<file path="src/rtl/id_ex_decode_stage.sv">
// rtl/id_ex_decode_stage.sv - instruction decode with register file, bypass, early branch/jump and ID/EX register
// Async active-low reset clears the register file, the ID/EX register and the bubble counter.
module id_ex_decode_stage #(
   parameter int DATA_W     = 32,
   parameter int PC_W       = 10,
   parameter int REG_ADDR_W = 5,
   parameter int ZERO_REG   = 1,
   parameter int COUNT_W    = 16
) (
   input  logic                  clk,
   input  logic                  reset,
   input  logic                  in_valid,
   input  logic [PC_W-1:0]       in_pc_plus4,
   input  logic [31:0]           in_instr,
   input  logic                  stall,
   input  logic                  flush,
   input  logic                  wb_we,
   input  logic [REG_ADDR_W-1:0] wb_addr,
   input  logic [DATA_W-1:0]     wb_data,
   output logic                  id_ready,
   output logic                  branch_taken,
   output logic [PC_W-1:0]       branch_address,
   output logic                  jump,
   output logic [PC_W-1:0]       jump_address,
   output logic                  ex_valid,
   output logic [DATA_W-1:0]     ex_reg1,
   output logic [DATA_W-1:0]     ex_reg2,
   output logic [DATA_W-1:0]     ex_imm,
   output logic [REG_ADDR_W-1:0] ex_dest,
   output logic                  ex_mem_to_reg,
   output logic                  ex_mem_read,
   output logic                  ex_mem_write,
   output logic                  ex_alu_src,
   output logic                  ex_reg_write,
   output logic [1:0]            ex_alu_op,
   output logic [COUNT_W-1:0]    bubble_cnt
);
   localparam int NREGS = 2 ** REG_ADDR_W;

   logic [DATA_W-1:0]     r_regs [NREGS];
   logic [5:0]            w_opcode;
   logic [REG_ADDR_W-1:0] w_rs_addr, w_rt_addr, w_rd_addr, w_dest;
   logic [DATA_W-1:0]     w_reg1, w_reg2, w_imm;
   logic                  w_rs_zero, w_rt_zero, w_wb_ok, w_bubble, w_go;
   logic                  w_reg_dst, w_branch, w_jump, w_mem_to_reg, w_mem_read;
   logic                  w_mem_write, w_alu_src, w_reg_write;
   logic [1:0]            w_alu_op;

   logic                  r_ex_valid, r_mem_to_reg, r_mem_read, r_mem_write, r_alu_src, r_reg_write;
   logic [1:0]            r_alu_op;
   logic [DATA_W-1:0]     r_reg1, r_reg2, r_imm;
   logic [REG_ADDR_W-1:0] r_dest;
   logic [COUNT_W-1:0]    r_bubble_cnt;

   assign w_opcode  = in_instr[31:26];
   assign w_rs_addr = REG_ADDR_W'(in_instr[25:21]);
   assign w_rt_addr = REG_ADDR_W'(in_instr[20:16]);
   assign w_rd_addr = REG_ADDR_W'(in_instr[15:11]);
   assign w_imm     = {{(DATA_W-16){in_instr[15]}}, in_instr[15:0]};
   assign w_dest    = w_reg_dst ? w_rd_addr : w_rt_addr;

   always_comb begin
      w_reg_dst    = 1'b0;
      w_branch     = 1'b0;
      w_jump       = 1'b0;
      w_mem_to_reg = 1'b0;
      w_mem_read   = 1'b0;
      w_mem_write  = 1'b0;
      w_alu_src    = 1'b0;
      w_reg_write  = 1'b0;
      w_alu_op     = 2'b00;
      case (w_opcode)
         6'h00: begin w_reg_dst = 1'b1; w_reg_write = 1'b1; w_alu_op = 2'b10; end
         6'h23: begin w_alu_src = 1'b1; w_mem_to_reg = 1'b1; w_mem_read = 1'b1; w_reg_write = 1'b1; end
         6'h2B: begin w_alu_src = 1'b1; w_mem_write = 1'b1; end
         6'h04: begin w_branch = 1'b1; w_alu_op = 2'b01; end
         6'h08: begin w_alu_src = 1'b1; w_reg_write = 1'b1; end
         6'h02: w_jump = 1'b1;
         default: ;
      endcase
   end

   // Hardwired zero register wins over the bypass so a WB to $0 is never visible.
   assign w_rs_zero = (ZERO_REG != 0) && (w_rs_addr == '0);
   assign w_rt_zero = (ZERO_REG != 0) && (w_rt_addr == '0);
   assign w_reg1    = w_rs_zero ? '0 : (wb_we && wb_addr == w_rs_addr) ? wb_data : r_regs[w_rs_addr];
   assign w_reg2    = w_rt_zero ? '0 : (wb_we && wb_addr == w_rt_addr) ? wb_data : r_regs[w_rt_addr];
   assign w_wb_ok   = wb_we && !((ZERO_REG != 0) && (wb_addr == '0));

   assign w_bubble       = stall | flush;
   assign w_go           = in_valid & ~w_bubble;
   assign id_ready       = ~stall;
   assign branch_taken   = w_branch & (w_reg1 == w_reg2) & w_go;
   assign branch_address = in_pc_plus4 + {w_imm[PC_W-3:0], 2'b00};
   assign jump           = w_jump & w_go;
   assign jump_address   = {in_instr[PC_W-3:0], 2'b00};

   always_ff @(posedge clk or negedge reset) begin
      if (!reset) begin
         for (int i = 0; i < NREGS; i++) r_regs[i] <= '0;
      end else if (w_wb_ok) begin
         r_regs[wb_addr] <= wb_data;
      end
   end

   // Bubbles clear only valid and controls; operand fields keep their last value.
   always_ff @(posedge clk or negedge reset) begin
      if (!reset) begin
         r_ex_valid   <= 1'b0;
         r_reg1       <= '0;
         r_reg2       <= '0;
         r_imm        <= '0;
         r_dest       <= '0;
         r_mem_to_reg <= 1'b0;
         r_mem_read   <= 1'b0;
         r_mem_write  <= 1'b0;
         r_alu_src    <= 1'b0;
         r_reg_write  <= 1'b0;
         r_alu_op     <= 2'b00;
      end else if (w_bubble) begin
         r_ex_valid   <= 1'b0;
         r_mem_to_reg <= 1'b0;
         r_mem_read   <= 1'b0;
         r_mem_write  <= 1'b0;
         r_alu_src    <= 1'b0;
         r_reg_write  <= 1'b0;
         r_alu_op     <= 2'b00;
      end else begin
         r_ex_valid   <= in_valid;
         r_reg1       <= w_reg1;
         r_reg2       <= w_reg2;
         r_imm        <= w_imm;
         r_dest       <= w_dest;
         r_mem_to_reg <= in_valid & w_mem_to_reg;
         r_mem_read   <= in_valid & w_mem_read;
         r_mem_write  <= in_valid & w_mem_write;
         r_alu_src    <= in_valid & w_alu_src;
         r_reg_write  <= in_valid & w_reg_write;
         r_alu_op     <= in_valid ? w_alu_op : 2'b00;
      end
   end

   always_ff @(posedge clk or negedge reset) begin
      if (!reset) begin
         r_bubble_cnt <= '0;
      end else if (w_bubble && (r_bubble_cnt != {COUNT_W{1'b1}})) begin
         r_bubble_cnt <= r_bubble_cnt + COUNT_W'(1);
      end
   end

   assign ex_valid      = r_ex_valid;
   assign ex_reg1       = r_reg1;
   assign ex_reg2       = r_reg2;
   assign ex_imm        = r_imm;
   assign ex_dest       = r_dest;
   assign ex_mem_to_reg = r_mem_to_reg;
   assign ex_mem_read   = r_mem_read;
   assign ex_mem_write  = r_mem_write;
   assign ex_alu_src    = r_alu_src;
   assign ex_reg_write  = r_reg_write;
   assign ex_alu_op     = r_alu_op;
   assign bubble_cnt    = r_bubble_cnt;
endmodule

</file>
<file path="config.mk">
export PLATFORM = ihp-sg13g2
export DESIGN_NAME = id_ex_decode_stage
export DESIGN_NICKNAME = d
export VERILOG_FILES = /design/src/rtl/id_ex_decode_stage.sv
export SDC_FILE = /design/constraint.sdc
export NUM_CORES = 2
export LEC_CHECK = 0
export ABC_CLOCK_PERIOD_IN_PS = 2500
export BUFFER_PORTS_ARGS = -buffer_cell sg13g2_buf_2
export CORE_MARGIN = 20
export CORE_UTILIZATION = 30
export DETAILED_ROUTE_END_ITERATION = 8
export PLACE_DENSITY = 0.45
export SETUP_SLACK_MARGIN = 0.2
export SLEW_MARGIN = 30
export SYNTH_ARGS = -nofsm -noshare
export SYNTH_HDL_FRONTEND = slang
export SYNTH_SLANG_ARGS = --single-unit
</file>
<file path="constraint.sdc">
create_clock -name clk -period 2.5 [get_ports clk]
set_input_delay 0.25 -clock clk [delete_from_list [all_inputs] [get_ports clk]]
set_output_delay 0.25 -clock clk [all_outputs]
set_load 0.02 [all_outputs]
</file>
==> results.cfg <==
[sta]
max-slew-margin-rel_pct = 56.3
drv_fanout = 1
timing.hold.ws_ns = 0.107
maxSlewViolCount = 0
fin_crit_sh_pct = 139
rsz0062_at_grt = yes
tns_ns = -2.24
setup_viol = 3
period_needed_ns = 3.47
fin_skew_ns = 0.0183
fmax_mhz = 288
tightest_slew_ns = 1.10
hold_viol = 0
fin_ws_ns = -0.975

[synthesis]
synth.avg_cell_area_um2 = 24.4
ys.warnings.count = 1
yosysSeqAreaShare_pct = 50.1
ys.flop_type = dfrbpq_1
synth_seq_cells = 1100
postSynthCellCount = 4417
ys_types = 34
synth_area_um2 = 108000

[drt]
post_drt_wl_per_cell_um = 60.5
via_count = 43888
firstDrtPassIters = 6
ant_nets = 0
routed_wl_um = 349000
drc_errors = 0
drtIter0Drc = 2929
via_per_inst = 7.60

[worst_setup_path]
crit_fanout = 5
path_class = in2reg
start_kind = input port
arrival_ns = 3.78
cpMaxStageDelayCell = nor2b_1
critPathMaxStageDelay_ns = 0.23
critPathCaptureType = register
rrSetupSlack_ns = -0.84
cp_common_cell = buf_1
crit_required_ns = 2.80

[run]
maxCapViolCount = 0

[placed_design]
port_buffers = 226
gp_congestion = 0.500
place_ws_ns = -1.21
hpwl_um = 271000
dp.cells = 5420

[floorplan]
taps = 0
fp.dieW_um = 639
pin_count = 233
core_um2 = 355000
start_util_pct = 30.3
die_h_um = 639
num_rows = 157
fp.dieArea_um2 = 408000

[clock_tree]
root_buffer = buf_16
cts.sinks = 1100
cts_buffers = 187
htree_num_levels = 5
cts_tree = built
path_clk_slew_ns = 0.03
clk_latency_ns = 0.45
clk_path_buf_depth = 4

[layout]
final_core_util_pct = 36.7
fin_cells = 5771
drive_gt1_share_pct = 18.2
area_delta_synth_final_pct = 21.1
fillers = 21280
diodes = 0
final_nets = 5847

[run_status]
violations = fanout limit, setup timing
status = complete, but fails checks

[global_route]
grt_pass1_wl_um = 467000
grt_max_degree = 17
grt_pass1_vias = 45745
grt.total_usage_pct = 10.7
globalRouteOverflowTotal = 0
grt_antenna_before_repair = 6

[power_and_ir_drop]
p_leak_nw = 15100
pwr_density_cell_nw_per_um2 = 431
vdd.ir_drop.worst_v = 0.00895

[min_path]
hp-class = in2reg
-- layout make-up --
type	count	area, µm²	area share [%]
sequential	1100	53900	41.4
multi-input combinational	2719	48700	37.4
timing repair buffer	1713	18600	14.2
clock buffer	197	8940	6.86
inverter	39	216	0.166
tie	2	14.5	0.0111
clock inverter	1	10.9	0.00835
-- metrics by stage --
step	instance area (µm²)	power [W]
detailed placement	119000	0.0384
global route	130000	0.0577
global placement	119000	0.0385
CTS	130000	0.0559
floorplan	108000	0.0348
finish	130000	0.0561
-- flip-flops by register name (all words and copies together) (netlist names) --
signal / count
bubble_cnt: 16
ex_alu_op: 2
ex_alu_src: 1
ex_dest: 5
ex_imm: 16
ex_mem_read: 1
ex_mem_write: 1
ex_reg1: 32
ex_reg2: 32
ex_reg_write: 1
ex_valid: 1
r_regs: 992
-- layout by cell type, fill, tap and decap left out, drive strengths merged, types with 81 or more instances in the layout --
master / instances
o21ai: 241
nand2: 181
dfrbpq: 1100
mux2: 1127
nor2: 107
nand2b: 88
mux4: 445
buf: 1869
a22oi: 114
a221oi: 81
-- kinds of logic after synthesis --
group | after synthesis | share of synthesized area [%]
DFF | 1100 | 50.1
muxes | 1572 | 34.8
xor gates and xnor gates | 71 | 0.958
AOI/OAI and AO/OA | 510 | 4.96
and+or+nand+nor | 566 | 4.45
other | 1 | 0.00675
buffers and inverters | 597 | 4.77
-- synth_stat cells, types with 57 or more instances --
library cell     n  area share [%]
buf_1          372             2.5
mux2_1        1127              19
buf_4           78             1.1
a221oi_1        81             1.1
a22oi_1        114             1.1
buf_2          101            0.85
a21oi_1         57            0.48
mux4_1         445              16
dfrbpq_1      1100              50
nand2b_1        88            0.74
nand2_1        181             1.2
o21ai_1        241             2.0
nor2_1         107            0.72
-- layer usage --
layer | wire length (µm) | GRT usage (%) | share of wire, %
Metal2 | 167000 | 24.1 | 48
Metal3 | 169000 | 18.8 | 48
Metal5 | 477 | 0.0288 | 0.14
Metal4 | 12900 | 0.331 | 3.7
-- worst max-delay path, delay by kind of cell --
kind / cells / cell delay, ns
multiplexers: 1 / 0.19
AO/OA/AOI/OAI: 3 / 0.30
AND/OR/NAND/NOR: 1 / 0.23
buffers and inverters: 36 / 2.79
-- report_power, final --
part           total (W)  internal (W)  switching (W)
Sequential        0.0301        0.0283        0.00178
Clock             0.0175        0.0115        0.00597
Combinational    0.00860       0.00483        0.00376
-- repair_timing --
| item | in CTS | in global routing |
|---|---|---|
| hold endpoints to repair | 72 | 0 |
| pin swaps | 41 | 38 |
| gates resized for setup | 80 | 75 |
| hold buffers | 41 | 0 |
| setup buffers | 59 | 53 |
| endpoints found under the setup margin | 1 | 2 |
-- worst paths after layout --
path                               from           to  cells after the start
setup / recovery           in_instr[23]   ex_reg1[3]                     41
hold / removal              wb_data[19]  r_regs[531]                      2
setup reg to reg            r_regs[803]   ex_reg1[3]                     37
hold reg to reg             ex_reg1[28]  ex_reg1[28]                      2
max in group asynchronous         reset  r_regs[148]                      5
min in group asynchronous         reset    r_regs[8]                      2
Note: power is estimated with default switching activity, not from simulation.
